==> config.mk <==
export PLATFORM = ihp-sg13g2
export DESIGN_NAME = writeback_cycle_flat
export DESIGN_NICKNAME = d
export VERILOG_FILES = /design/src/rtl/writeback_cycle_if.sv /design/src/rtl/writeback_cycle.sv /design/src/flat_wrapper.sv
export SDC_FILE = /design/constraint.sdc
export NUM_CORES = 1
export LEC_CHECK = 0
export BUFFER_PORTS_ARGS = -buffer_cell sg13g2_buf_4
export CAP_MARGIN = 20
export CELL_PAD_IN_SITES_DETAIL_PLACEMENT = 0
export CELL_PAD_IN_SITES_GLOBAL_PLACEMENT = 1
export CORE_MARGIN = 20
export CORE_UTILIZATION = 43
export CTS_CLUSTER_DIAMETER = 100
export DETAILED_ROUTE_END_ITERATION = 8
export PLACE_DENSITY = 0.86
export REMOVE_ABC_BUFFERS = 1
export SYNTH_ARGS = -nofsm -noshare
export SYNTH_HDL_FRONTEND = slang
export SYNTH_SLANG_ARGS = --single-unit
==> constraint.sdc <==
create_clock -name clk -period 2.39 [get_ports clk]
set_input_delay 0.3585 -clock clk [delete_from_list [all_inputs] [get_ports clk]]
set_output_delay 0.3585 -clock clk [all_outputs]
set_load 0.02 [all_outputs]
==> src/rtl/writeback_cycle_if.sv <==
// Writeback stage bus: retiring-instruction handshake, load return path and register-file write side.
interface writeback_cycle_if #(
  parameter int unsigned WIDTH = 16
);
  logic             in_valid;
  logic             in_ready;
  logic [3:0]       in_rd;
  logic             in_regwrite;
  logic [1:0]       in_wbsel;
  logic [WIDTH-1:0] in_aluout;
  logic [WIDTH-1:0] in_pc;
  logic [WIDTH-1:0] in_imm;
  logic             mem_rvalid;
  logic [WIDTH-1:0] mem_rdata;
  logic [WIDTH-1:0] writedata;
  logic [3:0]       writereg;
  logic             regwrite;
  logic             fwd_valid;
  logic             mem_err;
  logic [15:0]      retired_count;

  // Upstream/environment side: drives instructions and load data, observes the write port.
  modport master (
    output in_valid, in_rd, in_regwrite, in_wbsel, in_aluout, in_pc, in_imm,
    output mem_rvalid, mem_rdata,
    input  in_ready, writedata, writereg, regwrite, fwd_valid, mem_err, retired_count
  );

  // Writeback stage side.
  modport slave (
    input  in_valid, in_rd, in_regwrite, in_wbsel, in_aluout, in_pc, in_imm,
    input  mem_rvalid, mem_rdata,
    output in_ready, writedata, writereg, regwrite, fwd_valid, mem_err, retired_count
  );
endinterface

==> src/rtl/writeback_cycle.sv <==
// Final pipeline stage: picks the result source, waits for load data, writes the register file.
module writeback_cycle #(
  parameter int unsigned WIDTH       = 16,
  parameter int unsigned MEM_TIMEOUT = 15
) (
  input logic               clk,
  input logic               rst,
  writeback_cycle_if.slave  bus
);

  localparam int unsigned CW = $clog2(MEM_TIMEOUT + 1);

  localparam logic [1:0] WB_ALU = 2'b00;
  localparam logic [1:0] WB_MEM = 2'b01;
  localparam logic [1:0] WB_PC2 = 2'b10;

  typedef enum logic [1:0] {IDLE, WAIT_MEM, WRITE} state_t;

  state_t           state;
  logic [CW-1:0]    tcnt;
  logic [3:0]       pend_rd;
  logic             pend_we;
  logic             in_ready;
  logic [WIDTH-1:0] writedata;
  logic [3:0]       writereg;
  logic             regwrite;
  logic             fwd_valid;
  logic             mem_err;
  logic [15:0]      retired_count;
  logic [WIDTH-1:0] nonload_data_c;
  logic             we_c;

  // Result mux for non-load instructions and effective write enable (r0 never written).
  always_comb begin
    nonload_data_c = bus.in_imm;
    if (bus.in_wbsel == WB_ALU)      nonload_data_c = bus.in_aluout;
    else if (bus.in_wbsel == WB_PC2) nonload_data_c = bus.in_pc + WIDTH'(2);
    we_c = bus.in_regwrite && (bus.in_rd != 4'd0);
  end

  // Stage FSM with registered register-file and status outputs.
  always_ff @(posedge clk) begin
    if (rst) begin
      state         <= IDLE;
      tcnt          <= '0;
      pend_rd       <= 4'd0;
      pend_we       <= 1'b0;
      in_ready      <= 1'b1;
      writedata     <= '0;
      writereg      <= 4'd0;
      regwrite      <= 1'b0;
      fwd_valid     <= 1'b0;
      mem_err       <= 1'b0;
      retired_count <= 16'd0;
    end else begin
      regwrite  <= 1'b0;
      fwd_valid <= 1'b0;
      mem_err   <= 1'b0;
      case (state)
        IDLE, WRITE: begin
          if (state == WRITE) retired_count <= retired_count + 16'd1;
          // in_ready is high in both states, so in_valid alone means accept.
          if (bus.in_valid) begin
            if (bus.in_wbsel == WB_MEM) begin
              state    <= WAIT_MEM;
              in_ready <= 1'b0;
              tcnt     <= '0;
              pend_rd  <= bus.in_rd;
              pend_we  <= we_c;
            end else begin
              state    <= WRITE;
              in_ready <= 1'b1;
              if (we_c) begin
                writedata <= nonload_data_c;
                writereg  <= bus.in_rd;
                regwrite  <= 1'b1;
                fwd_valid <= 1'b1;
              end
            end
          end else begin
            state    <= IDLE;
            in_ready <= 1'b1;
          end
        end
        WAIT_MEM: begin
          if (bus.mem_rvalid) begin
            state    <= WRITE;
            in_ready <= 1'b1;
            if (pend_we) begin
              writedata <= bus.mem_rdata;
              writereg  <= pend_rd;
              regwrite  <= 1'b1;
              fwd_valid <= 1'b1;
            end
          end else if (tcnt == CW'(MEM_TIMEOUT - 1)) begin
            // Load abandoned: flag it, nothing written, nothing retired.
            state    <= IDLE;
            in_ready <= 1'b1;
            mem_err  <= 1'b1;
          end else begin
            tcnt <= tcnt + CW'(1);
          end
        end
        default: begin
          state    <= IDLE;
          in_ready <= 1'b1;
        end
      endcase
    end
  end

  assign bus.in_ready      = in_ready;
  assign bus.writedata     = writedata;
  assign bus.writereg      = writereg;
  assign bus.regwrite      = regwrite;
  assign bus.fwd_valid     = fwd_valid;
  assign bus.mem_err       = mem_err;
  assign bus.retired_count = retired_count;

endmodule

==> src/flat_wrapper.sv <==
// flat-port wrapper written by rule: the top's interface ports become plain ports
module writeback_cycle_flat 
#(
  parameter int unsigned WIDTH       = 16,
  parameter int unsigned MEM_TIMEOUT = 15
)
  (clk, rst, bus_in_valid, bus_in_rd, bus_in_regwrite, bus_in_wbsel, bus_in_aluout, bus_in_pc, bus_in_imm, bus_mem_rvalid, bus_mem_rdata, bus_in_ready, bus_writedata, bus_writereg, bus_regwrite, bus_fwd_valid, bus_mem_err, bus_retired_count);
  writeback_cycle_if #(.WIDTH(WIDTH)) bus_i ();
  input logic clk;
  input logic rst;
  input wire logic [$bits(bus_i.in_valid)-1:0] bus_in_valid;
  input wire logic [$bits(bus_i.in_rd)-1:0] bus_in_rd;
  input wire logic [$bits(bus_i.in_regwrite)-1:0] bus_in_regwrite;
  input wire logic [$bits(bus_i.in_wbsel)-1:0] bus_in_wbsel;
  input wire logic [$bits(bus_i.in_aluout)-1:0] bus_in_aluout;
  input wire logic [$bits(bus_i.in_pc)-1:0] bus_in_pc;
  input wire logic [$bits(bus_i.in_imm)-1:0] bus_in_imm;
  input wire logic [$bits(bus_i.mem_rvalid)-1:0] bus_mem_rvalid;
  input wire logic [$bits(bus_i.mem_rdata)-1:0] bus_mem_rdata;
  output wire logic [$bits(bus_i.in_ready)-1:0] bus_in_ready;
  output wire logic [$bits(bus_i.writedata)-1:0] bus_writedata;
  output wire logic [$bits(bus_i.writereg)-1:0] bus_writereg;
  output wire logic [$bits(bus_i.regwrite)-1:0] bus_regwrite;
  output wire logic [$bits(bus_i.fwd_valid)-1:0] bus_fwd_valid;
  output wire logic [$bits(bus_i.mem_err)-1:0] bus_mem_err;
  output wire logic [$bits(bus_i.retired_count)-1:0] bus_retired_count;
  assign bus_i.in_valid = bus_in_valid;
  assign bus_i.in_rd = bus_in_rd;
  assign bus_i.in_regwrite = bus_in_regwrite;
  assign bus_i.in_wbsel = bus_in_wbsel;
  assign bus_i.in_aluout = bus_in_aluout;
  assign bus_i.in_pc = bus_in_pc;
  assign bus_i.in_imm = bus_in_imm;
  assign bus_i.mem_rvalid = bus_mem_rvalid;
  assign bus_i.mem_rdata = bus_mem_rdata;
  assign bus_in_ready = bus_i.in_ready;
  assign bus_writedata = bus_i.writedata;
  assign bus_writereg = bus_i.writereg;
  assign bus_regwrite = bus_i.regwrite;
  assign bus_fwd_valid = bus_i.fwd_valid;
  assign bus_mem_err = bus_i.mem_err;
  assign bus_retired_count = bus_i.retired_count;
  writeback_cycle #(.WIDTH(WIDTH), .MEM_TIMEOUT(MEM_TIMEOUT)) u_core (.clk(clk), .rst(rst), .bus(bus_i));
endmodule
==> key figures, run 1 <==
Global route
  – Initial antenna violation count: 0
  – First-pass GRT wire length: 21,800 um
  – Largest net degree at the start of global routing: 9
  – Vias in the first global route: 3,192
  – Total grt overflow: 0
  – GRT Resource Usage Total: 8.15%

Clock network
  – Setup Buffers After CTS: 0
  – Max H-tree Level: 3
  – CTS tree: built
  – Inserted Clock Buffers: 9
  – Clock latency at the later pin of the worst-skew pair: 0.23 ns
  – CTS-repair resized insts: 0
  – Hold buffers post-CTS: 0
  – CTS root buffer: buf_4
  – Clk buf depth: 2
  – # clock sinks: 50
  – Clock transition at path regs: 0.06 ns

Floorplanning
  – DIE WIDTH: 155 um
  – Tap Cells: 0
  – Core Footprint: 12,500 sq um
  – Die area: 23,900 sq um
  – Site Rows: 29
  – Die height: 155 um
  – Boundary Pins: 115
  – Initial Utilization: 45.1%

Layout
  – Share of post-route cells with drive strength above 1: 22.7%
  – Fin nets: 626
  – Synth-to-Final Area Change: 38.2%
  – Antenna cells: 0
  – Filler cell count: 688
  – Final instance area: 7800 sq um

Worst setup path
  – WP data arrival: 1.80 ns
  – CP endpoint kind: flip-flop
  – Worst-path fanout max: 8
  – CP required: 2.50 ns
  – Crit start category: flip-flop
  – FF-to-FF path depth: 7
  – Setup CP Type: reg2reg

STA
  – Post-route minimum period: 1.69 ns
  – RSZ-0062 raised after global routing: false
  – Rel. slew slack: 85.8%
  – Pins over their fanout limit: 0
  – Final period util: 70.6%
  – Setup TNS: 0 ns
  – Final slew viol count: 0
  – Measured slew at the worst slew-check pin: 0.356 ns
  – PnR worst setup slack: 0.703 ns
  – Worst Hold Slack: 0.272 ns
  – Peak Freq: 593 MHz
  – Final setup fails: 0
  – Final Hold Viols: 0
  – Worst Skew: 0.0100 ns

Synthesis
  – Mean post-synth cell area: 15.1 sq um
  – Cell with the most instances after synthesis: dfrbpq_1
  – Sequential area share after synthesis: 43.4%
  – Flops & latches, synth: 50
  – Yosys top cell area share: 43.4%
  – Largest cells by area after synthesis: dfrbpq_1 43%, nor2_1 5.0%, a21oi_1 4.7%
  – Post-Syn Instances: 375
  – Commonest register cell after synthesis: dfrbpq_1
  – Yosys cell types: 30
  – Synth warnings: 1
  – Synth area leader: dfrbpq_1
  – Most frequent cells after synthesis: 50 x dfrbpq_1, 39 x nor2_1, 32 x nand2_1, 29 x a21oi_1, 20 x inv_1
  – Synthesized area: 5650 sq um

Routing
  – ANT nets after route: 0
  – Metal3 WL post-DR: 5960 um
  – DRC violations left: 0
  – Top routing layer in use: Metal4
  – Metal4 wire length: 304 um
  – Initial DRC Count: 162
  – Via density: 5.47
  – 1st-pass router iterations: 4
  – Via count: 3,036
  – WL per Instance: 25.3 um
  – Total Wirelength: 14,000 um
  – Metal2 wire length: 7760 um

Run
  – Max-cap viol count: 0

Power and ir drop
  – Maximum vdd drop: 0.00257 V
  – Leakage: 0.337 uW
  – PD cells: 224 nW/um^2

Placed design
  – Setup WS pre-CTS: 0.621 ns
  – IO buf count: 114
  – Area after DPL: 7640 sq um
  – Routability cong.: 0.542
  – DP HPWL: 11,700 um

Hold path
  – HP Class: in2reg
  – Hold depth: 2

Outcome
  – Outcome: finished, final reports clean
[per-stage QoR]
step / cells / power (uW) / util (%)
after floorplan: 400 / 1280 / -
final: 555 / 1750 / 62.3
after CTS: 555 / 1760 / 62.3
after global routing: 555 / 1820 / 62.3
after global placement: 540 / 1430 / 61.0
after detailed placement: 540 / 1430 / 61.0
[sequential cells by signal, indices dropped and copies added (netlist names)]
signal,count
u_core.tcnt,4
u_core.pend_we,1
u_core.pend_rd,4
u_core.bus.writedata,16
u_core.state,2
u_core.bus.regwrite,1
u_core.bus.writereg,4
u_core.bus.retired_count,16
u_core.bus.mem_err,1
u_core.bus.in_ready,1
[cells by family after synthesis]
group | synth area share, %
AO/OA/AOI/OAI | 13.2
XOR/XNOR | 6.17
buffers and inverters | 5.62
flip-flops | 43.4
multiplexers | 3.21
other | 0.128
AND/OR/NAND/NOR | 28.3
[power breakdown]
group / switching [uW] / internal [uW]
clock network: 186 / 146
logic: 117 / 130
registers: 10.9 / 1160
[layout make-up]
cell class | count | area [sq um] | share of cell area (%)
tie | 50 | 363 | 4.65
sequential | 50 | 2450 | 31.4
inverter | 20 | 109 | 1.40
clock buffer | 9 | 131 | 1.67
clock inverter | 6 | 32.7 | 0.419
timing repair buffer | 140 | 1850 | 23.6
multi-input combinational | 280 | 2870 | 36.8
[layout by cell type (no fill, tap or decap)]
| master | count |
|---|---|
| buf_2 | 1 |
| dfrbpq_1 | 50 |
| mux2_1 | 10 |
| nand2b_1 | 12 |
| nor2b_1 | 10 |
| xnor2_1 | 15 |
| and4_1 | 5 |
| buf_1 | 25 |
| nor4_1 | 7 |
| and3_1 | 3 |
| a21o_1 | 12 |
| nand3_1 | 15 |
| o21ai_1 | 16 |
| a21oi_1 | 29 |
| a221oi_1 | 9 |
| nor3_1 | 17 |
| inv_1 | 26 |
| tiehi | 50 |
| nand2_1 | 32 |
| or4_1 | 2 |
| nand4_1 | 15 |
| nor2_1 | 39 |
| nand3b_1 | 9 |
| buf_4 | 123 |
| or3_1 | 3 |
| and2_1 | 4 |
| xor2_1 | 9 |
| nor2b_2 | 2 |
| a22oi_1 | 5 |
[critical path: stages (launching register included)]
cell and delay [ns]:
dfrbpq_1 0.22, nor2b_1 0.30, and2_1 0.16, a22oi_1 0.20, buf_1 0.20, buf_1 0.15, nor4_1 0.19, a21o_1 0.15
[worst paths after layout]
kind | startpoint | endpoint | slack (ns)
max | u_core.state[0] | u_core.bus.writedata[12] | 0.70
min | rst | u_core.state[1] | 0.27
max reg2reg | u_core.state[0] | u_core.bus.writedata[12] | 0.70
min reg2reg | u_core.bus.writedata[9] | u_core.bus.writedata[9] | 0.30
[routing by layer]
| metal | vias to the layer above | track usage, % |
|---|---|---|
| Metal5 | - | 0 |
| Metal3 | 44 | 12.0 |
| Metal2 | 1335 | 21.8 |
| Metal4 | 0 | 0 |
| Metal1 | 1657 | - |
(Power assumes the default switching activity.)
==> inputs of run 2 (changes only) <==
Settings changed: ABC_AREA set to 1, CORE_UTILIZATION 43 to 38, PLACE_DENSITY 0.86 to 0.8.
Clock period 2.39 ns to 1.6 ns, I/O delays scaled along.
==> key figures, run 2 <==
Outcome
  – Outcome: finished, final reports clean

Layout
  – Commonest non-fill, non-tap cell in the layout: buf_4
  – Synth-to-Final Area Change: 50.3%
  – Most frequent cells in the layout: 123 x buf_4, 55 x buf_1, 50 x tiehi, 49 x dfrbpq_1, 47 x inv_1
  – Biggest regs: u_core.bus.retired_count (16), u_core.bus.writedata (16)
  – Share of post-route cells with drive strength above 1: 25.6%
  – Final core utilization: 60.3%
  – Area used by multi-input combinational logic: 2250 sq um
  – Fin nets: 648
  – Register area: 2450 sq um
  – Antenna cells: 0
  – Final instance area: 7580 sq um
  – Filler cell count: 717

Worst setup path
  – Crit start category: flip-flop
  – CP required: 1.70 ns
  – Worst Setup EP: u_core.bus.retired_count[13]
  – Delay of the slowest critical-path stage: 0.19 ns
  – Worst r2r dst: u_core.bus.retired_count[13]
  – CP Cell Sequence: inv_2 -> nor2_2 -> nand3_1 -> nor2b_2 -> nand2_2 -> nor2b_2 -> nand2_2 -> nor2b_2 -> nand2_2 -> nor2b_2 -> nand3_1 -> buf_2 -> nor3_2 -> nor2_1 -> nor3_1
  – Worst-path fanout max: 4
  – Worst path top cell family by delay: simple AND/OR/NAND/NOR gates
  – FF-to-FF path depth: 15
  – Critical Path Stages: 15
  – R2R Setup Slk: 0.0005 ns
  – Slowest-stage cell, CP: dfrbpq_2
  – Setup CP Type: reg2reg
  – FF-to-FF Start: u_core.state[1]
  – Most frequent CP cell: nor2b_2
  – Crit path from: u_core.state[1]
  – WP data arrival: 1.70 ns
  – CP endpoint kind: flip-flop
  – CP bufs+invs: 2

Synthesis
  – Synthesized area: 5050 sq um
  – Yosys cell types: 27
  – Flops & latches, synth: 50
  – Mean post-synth cell area: 14.1 sq um
  – Synth area leader: dfrbpq_1
  – Yosys top cell area share: 48.5%
  – Synth warnings: 1
  – Most frequent cells after synthesis: 50 x dfrbpq_1, 45 x a21oi_1, 42 x inv_1, 37 x nand2_1, 37 x o21ai_1
  – Cell with the most instances after synthesis: dfrbpq_1
  – Commonest register cell after synthesis: dfrbpq_1
  – Sequential area share after synthesis: 48.5%
  – Post-Syn Instances: 357
  – Largest cells by area after synthesis: dfrbpq_1 49%, a21oi_1 8.1%, o21ai_1 6.7%

STA
  – Worst Skew: 0.00750 ns
  – RSZ-0062 raised after global routing: true
  – Final period util: 100%
  – Final setup fails: 0
  – Rel. slew slack: 86.3%
  – Setup TNS: 0 ns
  – PnR worst setup slack: 0.000509 ns
  – Peak Freq: 625 MHz
  – Pins over their fanout limit: 0
  – Post-route minimum period: 1.60 ns
  – Final Hold Viols: 0
  – Final slew viol count: 0
  – Measured slew at the worst slew-check pin: 0.345 ns

Routing
  – Initial DRC Count: 111
  – Via density: 5.12
  – WL per Instance: 22.9 um
  – 1st-pass router iterations: 4
  – Total Wirelength: 13,200 um
  – DRC violations left: 0
  – Via count: 2,956
  – ANT nets after route: 0

Power and ir drop
  – Leakage: 0.355 uW
  – Total power: 2600 uW
  – PD cells: 343 nW/um^2
  – Maximum vdd drop: 0.00306 V

Floorplanning
  – DIE WIDTH: 155 um
  – Die height: 155 um
  – Site Rows: 29
  – Die area: 24,100 sq um
  – Initial Utilization: 40.1%
  – Tap Cells: 0
  – Core Footprint: 12,600 sq um
  – Boundary Pins: 115

Placed design
  – DP HPWL: 10,800 um
  – Setup WS pre-CTS: -0.0509 ns
  – Area after DPL: 7200 sq um
  – IO buf count: 114
  – Routability cong.: 0.543

Global route
  – First-pass GRT wire length: 20,800 um
  – Vias in the first global route: 3,153
  – GRT Resource Usage Total: 7.74%
  – Largest net degree at the start of global routing: 9
  – Total grt overflow: 0
  – Initial antenna violation count: 0

Clock network
  – CTS root buffer: buf_4
  – Max H-tree Level: 3
  – Clk buf depth: 2
  – Clock transition at path regs: 0.05 ns
  – Inserted Clock Buffers: 9
  – CTS tree: built
  – Clock latency at the later pin of the worst-skew pair: 0.24 ns
  – # clock sinks: 50

Hold path
  – Hold depth: 2
  – HP Class: in2reg

Run
  – Max-cap viol count: 0
run 2: worst min-delay path by stage:
stage	startpoint	endpoint	slack (ns)
after detailed placement	u_core.pend_rd[0]	u_core.pend_rd[0]	0.29
after CTS	rst	u_core.bus.retired_count[5]	0.14
after global placement	u_core.tcnt[3]	u_core.tcnt[3]	0.28
after global routing	rst	u_core.bus.retired_count[4]	0.13
final	rst	u_core.bus.retired_count[5]	0.15
after floorplan	u_core.tcnt[3]	u_core.tcnt[3]	0.26
run 2: power breakdown:
| part | switching [uW] | total (uW) | internal, uW |
|---|---|---|---|
| logic | 166 | 346 | 180 |
| registers | 15.5 | 1750 | 1740 |
| clock network | 282 | 501 | 219 |
| total | 463 | 2600 | 2130 |
run 2: cell type report:
class | instances | share of cell area, %
flip-flops and latches | 50 | 32.3
clock inverters | 6 | 0.431
tie cells | 50 | 4.79
clock buffers | 9 | 1.72
multi-input cells | 245 | 29.7
inverters | 43 | 3.13
repair buffers | 174 | 27.9
run 2: metrics by stage:
| step | hold slack [ns] | std cells |
|---|---|---|
| 2_1_floorplan | 0.264 | 388 |
| 3_3_place_gp | 0.280 | 538 |
| 3_5_place_dp | 0.285 | 538 |
| 4_1_cts | 0.142 | 570 |
| 5_1_grt | 0.134 | 577 |
| 6_report | 0.152 | 577 |
run 2: cells by family after synthesis:
group	Yosys count	share of synthesized area [%]
other	1	0.144
AND/OR/NAND/NOR	144	24.7
buffers and inverters	61	7.30
XOR/XNOR	1	0.288
flip-flops	50	48.5
AO/OA/AOI/OAI	100	19.0
run 2: repair_timing:
| item | in CTS | in global routing |
|---|---|---|
| pin swaps | 1 | 6 |
| endpoints found under the hold margin | 0 | 0 |
| hold buffers | 0 | 0 |
| gates cloned | 0 | 0 |
| setup buffers | 17 | 10 |
| gates resized for setup | 1 | 9 |
| endpoints found under the setup margin | 3 | 8 |
run 2: per-layer routing:
metal	GRT usage, %	part of all wire [%]	vias to the layer above	wire (um)
Metal3	10.9	40	31	5280
Metal5	0	0	-	0
Metal2	21.3	59	1296	7790
Metal1	-	-	1629	-
Metal4	0	1.0	0	137
==> inputs of run 3 (changes only) <==
Settings changed: PLACE_DENSITY 0.8 to 0.9.
==> key figures, run 3 (synthesized netlist as in run 2, its figures left out) <==
Outcome
  – Outcome: finished, final reports clean

Global route
  – Total grt overflow: 0
  – Grt peak-use layer: Metal2
  – GRT Resource Usage Total: 7.38%
  – First-pass GRT wire length: 19,900 um
  – Initial antenna violation count: 0
  – Metal4 usage: 0%
  – Largest net degree at the start of global routing: 9
  – GR Metal3 Demand/Resource: 10.5%
  – Metal2 Use GR: 20.3%
  – Vias in the first global route: 3,072

Placed design
  – DP HPWL: 10,500 um
  – IO buf count: 114
  – Dpl cells: 534
  – Setup WS pre-CTS: -0.0673 ns
  – Routability cong.: 0.538

STA
  – Final period util: 97.3%
  – Worst Skew: 0.00601 ns
  – Setup TNS: 0 ns
  – Final Hold Viols: 0
  – Rel. slew slack: 88.1%
  – Measured slew at the worst slew-check pin: 0.297 ns
  – Final slew viol count: 0
  – Peak Freq: 642 MHz
  – Final setup fails: 0
  – Post-route minimum period: 1.56 ns
  – Pins over their fanout limit: 0
  – RSZ-0062 raised after global routing: true
  – PnR worst setup slack: 0.0434 ns

Floorplanning
  – Boundary Pins: 115
  – Die height: 155 um
  – DIE WIDTH: 155 um
  – Core Footprint: 12,600 sq um
  – Die area: 24,100 sq um
  – Initial Utilization: 40.1%
  – Tap Cells: 0
  – Site Rows: 29

Worst setup path
  – CP endpoint kind: flip-flop
  – CP bufs+invs: 1
  – Worst path top cell family by delay: simple AND/OR/NAND/NOR gates
  – Most frequent CP cell: nor2b_2
  – Delay of the slowest critical-path stage: 0.20 ns
  – WP data arrival: 1.68 ns
  – CP required: 1.72 ns
  – CP Cell Sequence: inv_2 -> nor2_2 -> nand3_1 -> nor2b_2 -> nand2_2 -> nor2b_2 -> nand2_2 -> nor2b_2 -> nand2_2 -> nor2b_2 -> nand3_1 -> nor4_2 -> nand3_1 -> nand2_1 -> nor2_1
  – Setup CP Type: reg2reg
  – Slowest-stage cell, CP: dfrbpq_2
  – Crit start category: flip-flop
  – Worst-path fanout max: 5

Routing
  – Via count: 2,871
  – Metal4 wire length: 187 um
  – Via density: 5.11
  – Metal2 wire length: 7230 um
  – WL per Instance: 22.2 um
  – Total Wirelength: 12,500 um
  – ANT nets after route: 0
  – 1st-pass router iterations: 4
  – Metal3 WL post-DR: 5050 um
  – Initial DRC Count: 126
  – DRC violations left: 0

Power and ir drop
  – Clk pwr share: 19.2%
  – Reg power frac: 67.6%
  – Maximum vdd drop: 0.00455 V
  – Psw: 457 uW
  – Leakage: 0.366 uW
  – Internal power: 2130 uW
  – Sw Share: 17.7%
  – PD cells: 348 nW/um^2
  – Total power: 2590 uW
  – Gate power share: 13.1%

Clock network
  – Clock latency at the later pin of the worst-skew pair: 0.23 ns
  – Clk buf depth: 2
  – Max H-tree Level: 3
  – Hold buffers post-CTS: 0
  – Clock transition at path regs: 0.05 ns
  – CTS root buffer: buf_4
  – Inserted Clock Buffers: 9
  – # clock sinks: 50
  – CTS tree: built

Layout
  – Fin nets: 633
  – Commonest non-fill, non-tap cell in the layout: buf_4
  – Antenna cells: 0
  – Share of post-route cells with drive strength above 1: 24.7%
  – Synth-to-Final Area Change: 47.3%
  – Biggest regs: u_core.bus.retired_count (16), u_core.bus.writedata (16)
  – Fin cells: 562
  – Final core utilization: 59.1%
  – Most frequent cells in the layout: 124 x buf_4, 50 x tiehi, 49 x dfrbpq_1, 48 x inv_1, 45 x a21oi_1

Run
  – Max-cap viol count: 0

Hold path
  – HP Class: in2reg
-- run 3: changes by cell type in the layout (fill, tap and decap cells not counted), sizes merged --
cell and change:
buf -15
-- run 3: power by group through the flow --
stage	registers (uW)	logic [uW]	clock network (uW)
2_1_floorplan	1790	117	0
3_3_place_gp	1770	335	0
3_5_place_dp	1780	340	0
4_1_cts	1750	341	520
5_1_grt	1750	378	572
6_report	1750	340	498
-- run 3: timing repair --
item                       4_1_cts  5_1_grt
pin swaps                        2        5
setup endpoints to repair        2        5
cloned                           0        0
gates resized for setup          0        2
setup buffers                    4        9
-- run 3: routing by layer --
layer	share of wire, %	vias up
Metal2	58	1228
Metal4	1.5	0
Metal1	-	1598
Metal5	0	-
Metal3	41	45
-- run 3: cell type report --
type                       count  area (sq um)
clock inverter                 6          32.7
sequential                    50          2450
inverter                      43           236
multi-input combinational    245          2230
clock buffer                   9           131
timing repair buffer         159          1990
tie                           50           363
fill                         704          5140
-- run 3: worst paths after layout --
kind	slack (ns)	endpoint	from	cells past startpoint
max	0.04	u_core.bus.retired_count[15]	u_core.state[1]	15
min	0.16	u_core.bus.retired_count[5]	rst	2
max reg2reg	0.04	u_core.bus.retired_count[15]	u_core.state[1]	15
min reg2reg	0.30	u_core.bus.writereg[3]	u_core.bus.writereg[3]	2
-- run 3: metrics by stage --
stage,hold slack (ns),cell area (sq um)
global route,0.141,7430
global placement,0.281,7170
floorplan,0.264,5270
finish,0.165,7430
detailed placement,0.283,7170
CTS,0.154,7360
